$ cat config.mk
export PLATFORM = ihp-sg13g2
export DESIGN_NAME = spi_reg_controller_flat
export DESIGN_NICKNAME = d
export VERILOG_FILES = /design/src/rtl/spi_reg_controller_if.sv /design/src/rtl/spi_reg_controller.sv /design/src/flat_wrapper.sv
export SDC_FILE = /design/constraint.sdc
export NUM_CORES = 1
export LEC_CHECK = 0
export CAP_MARGIN = 20
export CORE_MARGIN = 25
export CORE_UTILIZATION = 31
export CTS_CLUSTER_DIAMETER = 100
export DETAILED_ROUTE_END_ITERATION = 12
export DONT_BUFFER_PORTS = 1
export HOLD_SLACK_MARGIN = 0.12
export PLACE_DENSITY = 0.57
export REMOVE_ABC_BUFFERS = 1
export SYNTH_ARGS = -nofsm -noshare
export SYNTH_HDL_FRONTEND = slang
export SYNTH_SLANG_ARGS = --single-unit
$ cat constraint.sdc
create_clock -name clk -period 1.95 [get_ports clk]
set_input_delay 0.4875 -clock clk [delete_from_list [all_inputs] [get_ports clk]]
set_output_delay 0.4875 -clock clk [all_outputs]
set_load 0.1 [all_outputs]
$ cat src/rtl/spi_reg_controller_if.sv
// Request/handshake and SPI pin bundle for spi_reg_controller.
// master = requester side, slave = the controller itself.
interface spi_reg_controller_if;
  logic       req_valid;
  logic       req_ready;
  logic       req_rw;
  logic [6:0] req_addr;
  logic [7:0] req_data;
  logic       busy;
  logic       done;
  logic       sclk;
  logic       ncs;
  logic       copi;

  modport master (
    output req_valid, req_rw, req_addr, req_data,
    input  req_ready, busy, done, sclk, ncs, copi
  );

  modport slave (
    input  req_valid, req_rw, req_addr, req_data,
    output req_ready, busy, done, sclk, ncs, copi
  );
endinterface

$ cat src/rtl/spi_reg_controller.sv
// SPI mode-0 initiator: sends one 16-bit frame {rw, addr[6:0], data[7:0]} MSB first
// per accepted request, with programmable SCLK phase length and nCS setup/hold/gap.
module spi_reg_controller #(
  parameter int CLK_DIV  = 4,
  parameter int CS_SETUP = 2,
  parameter int CS_HOLD  = 2,
  parameter int CS_GAP   = 4
) (
  input  logic                  clk,
  input  logic                  rst,
  spi_reg_controller_if.slave   bus
);

  localparam int MAX_A = (CLK_DIV > CS_SETUP) ? CLK_DIV : CS_SETUP;
  localparam int MAX_B = (CS_HOLD > CS_GAP) ? CS_HOLD : CS_GAP;
  localparam int MAX_P = (MAX_A > MAX_B) ? MAX_A : MAX_B;
  localparam int CNT_W = $clog2(MAX_P) + 1;

  typedef enum logic [2:0] {
    IDLE,
    SETUP,
    SHIFT,
    HOLD,
    GAP
  } state_t;

  state_t             state;
  logic [CNT_W-1:0]   cnt;
  logic [4:0]         bit_cnt;
  logic [15:0]        shreg;
  logic               last_cycle;

  assign last_cycle    = (cnt == CNT_W'(1));
  assign bus.req_ready = (state == IDLE) & ~rst;

  always_ff @(posedge clk) begin
    if (rst) begin
      state    <= IDLE;
      cnt      <= '0;
      bit_cnt  <= '0;
      shreg    <= '0;
      bus.sclk <= 1'b0;
      bus.ncs  <= 1'b1;
      bus.copi <= 1'b0;
      bus.done <= 1'b0;
      bus.busy <= 1'b0;
    end else begin
      bus.done <= 1'b0;
      case (state)
        IDLE: begin
          if (bus.req_valid) begin
            shreg    <= {bus.req_rw, bus.req_addr, bus.req_data};
            bus.copi <= bus.req_rw;
            bus.ncs  <= 1'b0;
            bus.sclk <= 1'b0;
            bus.busy <= 1'b1;
            bit_cnt  <= '0;
            cnt      <= CNT_W'(CS_SETUP);
            state    <= SETUP;
          end
        end
        SETUP: begin
          if (last_cycle) begin
            cnt   <= CNT_W'(CLK_DIV);
            state <= SHIFT;
          end else begin
            cnt <= cnt - CNT_W'(1);
          end
        end
        SHIFT: begin
          // sclk itself marks the phase; COPI only moves on the falling edge
          if (!last_cycle) begin
            cnt <= cnt - CNT_W'(1);
          end else if (!bus.sclk) begin
            bus.sclk <= 1'b1;
            cnt      <= CNT_W'(CLK_DIV);
          end else begin
            bus.sclk <= 1'b0;
            if (bit_cnt == 5'd15) begin
              cnt   <= CNT_W'(CS_HOLD);
              state <= HOLD;
            end else begin
              bit_cnt  <= bit_cnt + 5'd1;
              shreg    <= {shreg[14:0], 1'b0};
              bus.copi <= shreg[14];
              cnt      <= CNT_W'(CLK_DIV);
            end
          end
        end
        HOLD: begin
          if (last_cycle) begin
            bus.ncs  <= 1'b1;
            bus.copi <= 1'b0;
            bus.done <= 1'b1;
            cnt      <= CNT_W'(CS_GAP);
            state    <= GAP;
          end else begin
            cnt <= cnt - CNT_W'(1);
          end
        end
        GAP: begin
          if (last_cycle) begin
            bus.busy <= 1'b0;
            state    <= IDLE;
          end else begin
            cnt <= cnt - CNT_W'(1);
          end
        end
        default: state <= IDLE;
      endcase
    end
  end

endmodule

$ cat src/flat_wrapper.sv
// flat-port wrapper written by rule: the top's interface ports become plain ports
module spi_reg_controller_flat 
#(
  parameter int CLK_DIV  = 4,
  parameter int CS_SETUP = 2,
  parameter int CS_HOLD  = 2,
  parameter int CS_GAP   = 4
)
  (clk, rst, bus_req_valid, bus_req_rw, bus_req_addr, bus_req_data, bus_req_ready, bus_busy, bus_done, bus_sclk, bus_ncs, bus_copi);
  spi_reg_controller_if bus_i ();
  input  logic clk;
  input  logic rst;
  input wire logic [$bits(bus_i.req_valid)-1:0] bus_req_valid;
  input wire logic [$bits(bus_i.req_rw)-1:0] bus_req_rw;
  input wire logic [$bits(bus_i.req_addr)-1:0] bus_req_addr;
  input wire logic [$bits(bus_i.req_data)-1:0] bus_req_data;
  output wire logic [$bits(bus_i.req_ready)-1:0] bus_req_ready;
  output wire logic [$bits(bus_i.busy)-1:0] bus_busy;
  output wire logic [$bits(bus_i.done)-1:0] bus_done;
  output wire logic [$bits(bus_i.sclk)-1:0] bus_sclk;
  output wire logic [$bits(bus_i.ncs)-1:0] bus_ncs;
  output wire logic [$bits(bus_i.copi)-1:0] bus_copi;
  assign bus_i.req_valid = bus_req_valid;
  assign bus_i.req_rw = bus_req_rw;
  assign bus_i.req_addr = bus_req_addr;
  assign bus_i.req_data = bus_req_data;
  assign bus_req_ready = bus_i.req_ready;
  assign bus_busy = bus_i.busy;
  assign bus_done = bus_i.done;
  assign bus_sclk = bus_i.sclk;
  assign bus_ncs = bus_i.ncs;
  assign bus_copi = bus_i.copi;
  spi_reg_controller #(.CLK_DIV(CLK_DIV), .CS_SETUP(CS_SETUP), .CS_HOLD(CS_HOLD), .CS_GAP(CS_GAP)) u_core (.clk(clk), .rst(rst), .bus(bus_i));
endmodule
# After elaboration in Yosys (flattened, before gate mapping)
# Cells that the tools add are included.
dict set report word_totals {
  out_inout_bits 6
  input_bits 19
  word_cells 84
  register_bits 31
}
dict set report op_classes {
  n_eq_ne 15
  bitwise 3
  reduce_logical 15
  n_addsub 2
  mux 40
}
# cell count
set ops {}
lappend ops {{two-way mux 15 bit} 4}
lappend ops {{two-way mux 3 bit} 13}
lappend ops {{case mux 15 bit (2 select lines)} 1}
lappend ops {{two-way mux 5 bit} 4}
lappend ops {{case mux 3 bit (5 select lines)} 1}
lappend ops {{!= test 2 x 1 -> 1 bit (second input constant)} 6}
lappend ops {{case mux 3 bit (4 select lines)} 1}
lappend ops {{AND reduction 3 bit} 4}
lappend ops {{two-way mux 1 bit} 11}
lappend ops {{case mux 5 bit (2 select lines)} 1}
lappend ops {{AND reduction 7 bit} 1}
lappend ops {{== test 3 x 1 -> 1 bit (second input constant)} 2}
lappend ops {{== test 3 x 2 -> 1 bit (second input constant)} 2}
lappend ops {{!= test 2 bit (second input constant)} 3}
lappend ops {{case mux 1 bit (2 select lines)} 3}
lappend ops {{AND reduction 6 bit} 1}
lappend ops {{nonzero test 2 bit} 3}
lappend ops {{adder 5 x 1 -> 5 bit (second input constant)} 1}
lappend ops {{== test 5 x 4 -> 1 bit (second input constant)} 1}
lappend ops {{AND reduction 5 bit} 1}
lappend ops {{nonzero test 4 bit} 1}
lappend ops {{OR reduction 2 bit} 2}
lappend ops {{== test 3 bit (second input constant)} 1}
lappend ops {{logical NOT 3 bit} 1}
lappend ops {{5 further kinds} 6}

# Longest topological paths before layout
# Gate-level depths: netlist (run 1).
dict set report depth {
  depth_word 5
  depth_mapped 8
  depth_no_buf 5
}

# Worst setup path after synthesis (run 1)
# Ideal clock, no wire load.
dict set report synth_path {
  kind {in2out}
  startpoint {in rst}
  endpoint {out bus_req_ready}
  path_stages 2
  slack_ns -0.184
  path_buffers 1
  arrival_ns 1.647
  required_ns 1.462
  cell_sequence {buf_1 > nor3_1}
}
dict set report synth_between {
  elab_chain_len 2
}
# item line
set synth_lines {}
lappend synth_lines {{start: declaration} flat_wrapper.sv:12} ;# input logic rst;
lappend synth_lines {{inverter 1 bit} spi_reg_controller.sv:34} ;# assign bus.req_ready = (state == IDLE) & ~rst;
lappend synth_lines {{AND 1 bit} spi_reg_controller.sv:34}
lappend synth_lines {{end: declaration} flat_wrapper.sv:17} ;# output wire logic [$bits(bus_i.req_ready)-1:0] bus_req_ready;
# Every way passes these cells.

# Worst setup path after layout (run 1)
dict set report layout_path {
  startpoint {reg u_core.state[1]}
  endpoint {reg u_core.shreg[1]}
}
dict set report layout_between {
  elab_chain_len 3
  word_cells_on_any_way 9
  classes_between {5 x eq/ne; 1 x mux; 3 x reduce/logical}
}
# item line
set layout_lines {}
lappend layout_lines {{start: declaration} spi_reg_controller.sv:27} ;# state_t state;
lappend layout_lines {{start signal: assignment} spi_reg_controller.sv:38} ;# state <= IDLE;
lappend layout_lines {{start signal: assignment} spi_reg_controller.sv:59} ;# state <= SETUP;
lappend layout_lines {{start signal: assignment} spi_reg_controller.sv:65} ;# state <= SHIFT;
lappend layout_lines {{== test 3 x 2 -> 1 bit or logical NOT 3 bit (tied branches)} spi_reg_controller.sv:49} ;# case (state)
lappend layout_lines {{!= test 2 bit (no line) (tied with other cells)} n/a}
lappend layout_lines {{AND reduction 5 bit (no line)} n/a}
lappend layout_lines {{end signal: assignment} spi_reg_controller.sv:52} ;# shreg <= {bus.req_rw, bus.req_addr, bus.req_data};
lappend layout_lines {{end signal: assignment} spi_reg_controller.sv:84} ;# shreg <= {shreg[14:0], 1'b0};
lappend layout_lines {{end: declaration} spi_reg_controller.sv:30} ;# logic [15:0] shreg;
# Parallel ways exist; a longest one is shown, timed or not.
# A chain may end at the register's enable or synchronous reset.

==> results of run 1 <==
Yosys cell counts, types with 3 or more instances:
cell type	instances	area share, %
nand2b_1	3	0.80
mux2_1	18	9.7
nor3_2	10	4.8
nor2b_1	5	1.3
a22oi_1	3	0.96
nand4_1	4	1.3
nor4_1	3	0.97
buf_8	3	2.1
o21ai_1	6	1.6
nor2_2	9	2.9
nor3_1	9	2.4
nand3_1	7	1.9
buf_1	5	1.1
inv_1	7	1.1
nor2_1	34	7.3
buf_4	3	1.3
dfrbpq_1	31	45
or2_1	5	1.3
a21oi_1	12	3.2
nand2_1	10	2.1
report_power, final:
| part | switching, mW | internal [mW] | total, mW |
|---|---|---|---|
| registers | 0.0409 | 0.912 | 0.953 |
| clock network | 0.160 | 0.170 | 0.331 |
| logic | 0.0837 | 0.0603 | 0.144 |
cell type report:
type	count	share of cell area (%)
clock inverters	1	0.150
repair buffers	10	2.16
flip-flops and latches	31	42.0
inverters	7	1.05
multi-input cells	151	44.8
clock buffers	9	3.61
tie cells	31	6.22
cell usage in the layout (no fill, tap or decap), types with 6 or more instances in the layout:
master,Yosys,layout
dfrbpq_1,31,31
buf_4,3,9
nor2_2,9,9
mux2_1,18,18
inv_1,7,8
tiehi,1,31
buf_1,5,7
nor3_1,9,9
nor3_2,10,10
o21ai_1,6,6
a21oi_1,12,12
nand3_1,7,7
nor2_1,34,34
nand2_1,10,10
metal layers:
| layer | GRT usage (%) | up-vias | routed length [um] |
|---|---|---|---|
| Metal4 | 0 | 0 | 106 |
| Metal2 | 8.65 | 616 | 3170 |
| Metal1 | - | 764 | - |
| Metal3 | 6.12 | 25 | 2730 |
| Metal5 | 0 | - | 0 |
cell families after synthesis:
kind of cell,after synthesis,share of synthesized area [%]
xor+xnor,1,0.429
flops,31,44.9
compound gates,26,7.83
buf+inv,19,6.92
mux,18,9.66
other cells,1,0.215
simple gates,106,30.0
flip-flops by register name, summed over array words and instances (netlist names):
register,cells
u_core.bus.done,1
u_core.bus.copi,1
u_core.bus.ncs,1
u_core.bit_cnt,5
u_core.cnt,3
u_core.bus.busy,1
u_core.state,3
u_core.bus.sclk,1
u_core.shreg,15
metrics by stage:
stage          instances  utilization, %  instance area (sq um)  total power [mW]
2_1_floorplan        220               -                   3400              1.07
3_3_place_gp         230            32.9                   3480              1.10
3_5_place_dp         230            32.9                   3480              1.11
4_1_cts              240            34.2                   3620              1.44
5_1_grt              240            34.2                   3620              1.49
6_report             240            34.2                   3620              1.43
worst min path at each step:
stage / to / slack (ps)
3_5_place_dp: u_core.bit_cnt[4] / 280
4_1_cts: u_core.bit_cnt[4] / 290
6_report: u_core.bit_cnt[4] / 290
2_1_floorplan: u_core.bit_cnt[4] / 260
3_3_place_gp: u_core.bit_cnt[4] / 290
5_1_grt: u_core.bit_cnt[0] / 300
critical path, stage by stage, from the launching register on:
cell      delay [ps]
dfrbpq_1         230
buf_1            180
nor2_1           120
nor3_2           260
a21o_1           280
buf_2            210
nor2_1            60
nor3_1           110
==> impl_metrics.py, run 1 <==
metrics = {
    "place": {
        "pre_cts_ws_ps": 325,
        "io_buffers": 0,
        "dp_hpwl_um": 4400,
        "place_congestion": 0.475,
    },
    "final_layout": {
        "layout-drive-gt1-share_pct": 14.6,
        "seq_area_sq_um": 1520,
        "diodes": 0,
        "num-nets-final": 260,
        "fillCellCount": 697,
        "multi_input_area_sq_um": 1620,
        "area_growth_pct": 6.97,
    },
    "global_route": {
        "antenna_found_initial": 0,
        "grt_pass1_wl_um": 9390,
        "track_usage_pct": 3.62,
        "overflow": 0,
        "grt_start_max_net_pins": 32,
        "grt_pass1_vias": 1448,
    },
    "sta": {
        "drv_fanout": 0,
        "fin_skew_ps": 11.0,
        "rsz0062_at_grt": "false",
        "final_hold_viol_count": 0,
        "setup-tns-final_ps": 0,
        "whs_ps": 292,
        "fmax_mhz": 634,
        "setup_slack_ps": 373,
        "tightest_slew_ps": 505,
        "min_period_ps": 1580,
        "maxSlewViolCount": 0,
        "period_share_pct": 80.9,
        "slew_headroom_pct": 79.9,
        "setup_viol": 0,
    },
    "power_and_ir_drop": {
        "p_leak_nw": 446,
        "peakVddDrop_v": 0.00246,
        "power_density_nw_per_um2": 395,
    },
    "synth": {
        "ys_seq_elements": 31,
        "synth.cell_area_sq_um": 3380,
        "synthFlopType": "dfrbpq_1",
        "syn_inst": 202,
        "ys_seq_area_share_pct": 44.9,
        "yosys_warnings": 1,
        "synth_area_per_cell_sq_um": 16.7,
        "yosysUniqueCellTypes": 32,
    },
    "worst_setup_path": {
        "reg2reg_to": "u_core.shreg[1]",
        "cp.arrival_ps": 1660,
        "required_ps": 2030,
        "startpoint_type": "flip-flop",
        "cp-startpoint": "u_core.state[1]",
        "rr_worst_depth": 7,
        "cp-end-kind": "flip-flop",
        "cp-endpoint": "u_core.shreg[1]",
        "reg2reg_slack_ps": 370,
        "rr_startpoint": "u_core.state[1]",
        "worstSetupPathType": "flip-flop to flip-flop",
        "critPathMaxFanout": 8,
    },
    "drt": {
        "avgViaCountPerCell": 5.85,
        "postRouteAntennaNets": 0,
        "first_pass_iters": 4,
        "totalWireLength_um": 6010,
        "drt_iter0_drc": 29,
        "num_vias": 1405,
        "routedWlPerCell_um": 25.0,
        "route.detailed.drc": 0,
    },
    "die": {
        "initial_core_util_pct": 32.0,
        "nWellTaps": 0,
        "ios": 25,
        "dieArea_sq_um": 23900,
        "die_x_um": 154,
        "rows": 27,
        "die_y_um": 154,
        "core_sq_um": 10600,
    },
    "cts": {
        "numCtsBuffers": 9,
        "cts_buffer_depth": 2,
        "cts_resized": 0,
        "postCtsSetupBuffers": 0,
        "clk_latency_ps": 230,
        "cts_tree": "done",
        "htreeDepth": 3,
        "cts_num_sinks": 31,
        "cts_root_buffer": "buf_4",
        "clkTransAtPathRegs_ps": 40,
        "hold_buffers": 0,
    },
    "outcome": {
        "status": "finished clean",
    },
    "hold_path": {
        "holdCritStartpoint": "u_core.bit_cnt[4]",
        "hold-path-cell-count": 2,
        "hold_path.class": "flip-flop to flip-flop",
    },
    "job": {
        "drv_cap": 0,
    },
}
Power figures use the tool's default switching activity.
==> inputs of run 2 (changes only) <==
--- a/config.mk
+++ b/config.mk
@@ -12,7 +12,7 @@
 export DETAILED_ROUTE_END_ITERATION = 12
 export DONT_BUFFER_PORTS = 1
 export HOLD_SLACK_MARGIN = 0.12
-export PLACE_DENSITY = 0.57
+export PLACE_DENSITY = 0.59
 export REMOVE_ABC_BUFFERS = 1
 export SYNTH_ARGS = -nofsm -noshare
 export SYNTH_HDL_FRONTEND = slang
==> constraint.sdc (replaced) <==
create_clock -name clk -period 1.35 [get_ports clk]
set_input_delay 0.3375 -clock clk [delete_from_list [all_inputs] [get_ports clk]]
set_output_delay 0.3375 -clock clk [all_outputs]
set_load 0.1 [all_outputs]
==> impl_metrics.py, run 2 (synthesized netlist as in run 1, its figures left out) <==
metrics = {
    "outcome": {
        "status": "finished clean",
    },
    "final_layout": {
        "seq_area_sq_um": 1520,
        "finalInstanceArea_sq_um": 3760,
        "layout_commonest_cell": "nor2_1",
        "largest_reg_flops": 15,
        "multi_input_area_sq_um": 1630,
        "layout-drive-gt1-share_pct": 16.7,
        "diodes": 0,
        "layout_common_cells": "nor2_1 (34), dfrbpq_1 (31), tiehi (31)",
        "area_growth_pct": 11.2,
        "fillCellCount": 693,
        "num-nets-final": 271,
        "reg_top3": "u_core.shreg: 15 flops, u_core.bit_cnt: 5 flops",
        "largest-register": "u_core.shreg",
    },
    "die": {
        "dieArea_sq_um": 23900,
        "rows": 27,
        "ios": 25,
        "initial_core_util_pct": 32.0,
        "core_sq_um": 10600,
        "die_y_um": 154,
        "die_x_um": 154,
        "nWellTaps": 0,
    },
    "drt": {
        "route.detailed.drc": 0,
        "num_vias": 1425,
        "drt_iter0_drc": 60,
        "first_pass_iters": 4,
        "avgViaCountPerCell": 5.68,
        "routedWlPerCell_um": 23.0,
        "postRouteAntennaNets": 0,
        "totalWireLength_um": 5770,
    },
    "sta": {
        "maxSlewViolCount": 0,
        "tightest_slew_ps": 434,
        "period_share_pct": 92.0,
        "rsz0062_at_grt": "true",
        "final_hold_viol_count": 0,
        "fin_skew_ps": 6.87,
        "drv_fanout": 0,
        "min_period_ps": 1240,
        "slew_headroom_pct": 82.7,
        "setup_viol": 0,
        "fmax_mhz": 805,
    },
    "place": {
        "place_area_sq_um": 3580,
        "dp_hpwl_um": 4330,
        "place_congestion": 0.478,
        "io_buffers": 0,
    },
    "worst_setup_path": {
        "worstSetupPathType": "flip-flop to output port",
        "critPathMaxStageDelay_ps": 240,
        "cp.buffers_inverters": 1,
        "cp-end-kind": "output port",
        "startpoint_type": "flip-flop",
        "reg2reg_slack_ps": 110,
        "required_ps": 1010,
        "crit_chain": "or2_1, nor3_2, buf_8",
        "slowest_stage": "dfrbpq_1",
        "critPathMaxFanout": 7,
        "cp.arrival_ps": 900,
        "cp_top_family": "simple AND/OR/NAND/NOR gates",
    },
    "cts": {
        "clk_latency_ps": 220,
        "cts_tree": "done",
        "cts_buffer_depth": 2,
        "cts_num_sinks": 31,
        "numCtsBuffers": 9,
        "cts_root_buffer": "buf_4",
        "clkTransAtPathRegs_ps": 40,
        "htreeDepth": 3,
    },
    "power_and_ir_drop": {
        "p_leak_nw": 438,
        "p_seq_share_pct": 65.4,
        "peakVddDrop_v": 0.00302,
        "p_comb_share_pct": 11.9,
        "p_total_mw": 2.07,
        "power_density_nw_per_um2": 551,
        "power_switching_mw": 0.407,
        "pwr-share-clk_pct": 22.7,
        "intPower_mw": 1.67,
        "p_sw_share_pct": 19.6,
    },
    "global_route": {
        "antenna_found_initial": 0,
        "grt_pass1_wl_um": 9120,
        "track_usage_pct": 3.45,
        "overflow": 0,
        "grt_start_max_net_pins": 32,
        "grt_pass1_vias": 1511,
    },
    "hold_path": {
        "hold_path.class": "input pin to flip-flop",
    },
    "job": {
        "drv_cap": 0,
    },
}
==> run 2: layer usage <==
layer / routed length (um) / share of wire [%] / track usage, %
Metal2: 2990 / 52 / 7.81
Metal3: 2710 / 47 / 6.16
Metal4: 62 / 1.1 / 0
Metal5: 13 / 0.23 / 0
==> run 2: final timing paths <==
path | endpoint | from | cells after the start
worst min register to register | u_core.bit_cnt[4] | u_core.bit_cnt[4] | 2
worst min-delay path | u_core.bit_cnt[0] | rst | 1
worst max-delay path | bus_req_ready | u_core.state[1] | 3
worst max register to register | u_core.shreg[13] | u_core.state[1] | 6
==> run 2: what timing repair did <==
item / 4_1_cts / 5_1_grt
setup buffers: 0 / 3
pin swaps: 0 / 1
gates resized for setup: 1 / 3
setup endpoints to repair: 1 / 16
hold buffers: 0 / 0
==> run 2: area by class of cell <==
type	instances	share of cell area (%)
clock buffer	9	3.47
timing repair buffer	21	5.60
multi-input combinational	151	43.4
inverter	7	1.01
tie	31	5.98
sequential	31	40.4
clock inverter	1	0.145
==> run 2: power by group through the flow <==
stage | registers [mW] | logic (mW) | clock network (mW)
3_5_place_dp | 1.37 | 0.238 | 0
2_1_floorplan | 1.38 | 0.167 | 0
6_report | 1.35 | 0.247 | 0.471
4_1_cts | 1.36 | 0.240 | 0.488
3_3_place_gp | 1.37 | 0.237 | 0
5_1_grt | 1.36 | 0.273 | 0.528
==> run 2: metrics by stage <==
step / utilization [%] / setup slack (ps) / hold WS [ps] / TNS, ps / cells
finish: 35.5 / 108 / 169 / 0 / 251
global route: 35.5 / -16.1 / 157 / -24.4 / 251
CTS: 35.2 / 24.6 / 177 / 0 / 248
detailed placement: 33.8 / 35.3 / 282 / 0 / 238
global placement: 33.8 / 64.2 / 284 / 0 / 238
floorplan: - / -320 / 264 / -1790 / 220
==> inputs of run 3 (changes only) <==
--- a/config.mk
+++ b/config.mk
@@ -12,7 +12,7 @@
 export DETAILED_ROUTE_END_ITERATION = 12
 export DONT_BUFFER_PORTS = 1
 export HOLD_SLACK_MARGIN = 0.12
-export PLACE_DENSITY = 0.59
+export PLACE_DENSITY = 0.57
 export REMOVE_ABC_BUFFERS = 1
 export SYNTH_ARGS = -nofsm -noshare
 export SYNTH_HDL_FRONTEND = slang
==> constraint.sdc (replaced) <==
create_clock -name clk -period 1.5 [get_ports clk]
set_input_delay 0.375 -clock clk [delete_from_list [all_inputs] [get_ports clk]]
set_output_delay 0.375 -clock clk [all_outputs]
set_load 0.1 [all_outputs]
==> impl_metrics.py, run 3 (synthesized netlist as in run 1, its figures left out) <==
metrics = {
    "outcome": {
        "status": "finished clean",
    },
    "die": {
        "nWellTaps": 0,
        "rows": 27,
        "die_y_um": 154,
        "core_sq_um": 10600,
        "dieArea_sq_um": 23900,
        "ios": 25,
        "die_x_um": 154,
        "initial_core_util_pct": 32.0,
    },
    "final_layout": {
        "area_growth_pct": 8.26,
        "final_util_pct": 34.6,
        "fillCellCount": 713,
        "largest_reg_flops": 15,
        "fin_cells": 244,
        "largest-register": "u_core.shreg",
        "num-nets-final": 264,
        "diodes": 0,
        "reg_top3": "u_core.shreg: 15 flops, u_core.bit_cnt: 5 flops",
        "multi_input_area_sq_um": 1620,
        "layout-drive-gt1-share_pct": 14.3,
        "layout_commonest_cell": "nor2_1",
        "layout_common_cells": "nor2_1 (34), dfrbpq_1 (31), tiehi (31)",
        "seq_area_sq_um": 1520,
    },
    "cts": {
        "clkTransAtPathRegs_ps": 40,
        "cts_buffer_depth": 2,
        "cts_resized": 0,
        "cts_tree": "done",
        "cts_root_buffer": "buf_4",
        "numCtsBuffers": 9,
        "postCtsSetupBuffers": 0,
        "cts_num_sinks": 31,
        "clk_latency_ps": 220,
        "hold_buffers": 0,
        "htreeDepth": 3,
    },
    "drt": {
        "first_pass_iters": 4,
        "wl_metal3_um": 2670,
        "metal4_wirelength_um": 61,
        "drt_iter0_drc": 49,
        "postRouteAntennaNets": 0,
        "avgViaCountPerCell": 5.71,
        "num_vias": 1393,
        "wl_metal2_um": 3170,
        "top_layer": "Metal4",
        "route.detailed.drc": 0,
        "routedWlPerCell_um": 24.2,
        "totalWireLength_um": 5900,
    },
    "sta": {
        "rsz0062_at_grt": "false",
        "final_hold_viol_count": 0,
        "maxSlewViolCount": 0,
        "fin_skew_ps": 7.01,
        "drv_fanout": 0,
        "period_share_pct": 91.4,
        "setup-tns-final_ps": 0,
        "whs_ps": 202,
        "setup_slack_ps": 129,
        "tightest_slew_ps": 498,
        "setup_viol": 0,
        "min_period_ps": 1370,
        "fmax_mhz": 730,
        "slew_headroom_pct": 80.1,
    },
    "place": {
        "io_buffers": 0,
        "dp_hpwl_um": 4440,
        "pre_cts_ws_ps": 157,
        "placed_cells": 234,
        "place_congestion": 0.476,
    },
    "global_route": {
        "overflow": 0,
        "grt_start_max_net_pins": 32,
        "antenna_found_initial": 0,
        "track_usage_pct": 3.54,
        "grt_pass1_wl_um": 9200,
        "grt_pass1_vias": 1491,
    },
    "power_and_ir_drop": {
        "p_leak_nw": 439,
        "power_density_nw_per_um2": 506,
        "peakVddDrop_v": 0.00384,
    },
    "hold_path": {
        "hold_path.class": "input pin to flip-flop",
    },
    "job": {
        "drv_cap": 0,
    },
    "worst_setup_path": {
        "cp.arrival_ps": 1000,
        "cp-end-kind": "output port",
        "reg2reg_slack_ps": 170,
        "critPathMaxFanout": 7,
        "startpoint_type": "flip-flop",
        "required_ps": 1120,
        "worstSetupPathType": "flip-flop to output port",
    },
}
-- run 3: changes by cell type in the layout (fill, tap and decap cells not counted), sizes merged --
cell,previous run,this run
buf,30,23
-- run 3: layout make-up --
type / instances / area share [%]
multi-input combinational: 151 / 44.3
timing repair buffer: 14 / 3.32
clock inverter: 1 / 0.149
inverter: 7 / 1.04
sequential: 31 / 41.5
clock buffer: 9 / 3.57
tie: 31 / 6.14
-- run 3: metal layers --
metal,up-vias,track usage (%)
Metal1,771,-
Metal2,609,8.23
Metal3,13,6.16
Metal4,0,0
Metal5,-,0
-- run 3: final timing paths --
path / startpoint / to / depth (start not counted)
setup / recovery: u_core.state[1] / bus_req_ready / 3
hold / removal: rst / u_core.bit_cnt[0] / 1
setup reg to reg: u_core.state[1] / u_core.shreg[12] / 6
hold reg to reg: u_core.bit_cnt[4] / u_core.bit_cnt[4] / 2
-- run 3: critical path, cell delays in order (launching register included) --
cell,delay (ps)
dfrbpq_1,250
or2_1,180
nor3_1,100
buf_2,240
-- run 3: through the flow --
step,instance area (sq um),power [mW]
3_5_place_dp,3530,1.45
4_1_cts,3660,1.87
2_1_floorplan,3400,1.39
5_1_grt,3660,1.94
6_report,3660,1.85
3_3_place_gp,3530,1.44
-- run 3: power by group --
| part | switching [mW] | total [mW] | internal (mW) |
|---|---|---|---|
| logic | 0.111 | 0.196 | 0.0845 |
| registers | 0.0523 | 1.24 | 1.19 |
| clock network | 0.197 | 0.419 | 0.221 |
| total | 0.361 | 1.85 | 1.49 |
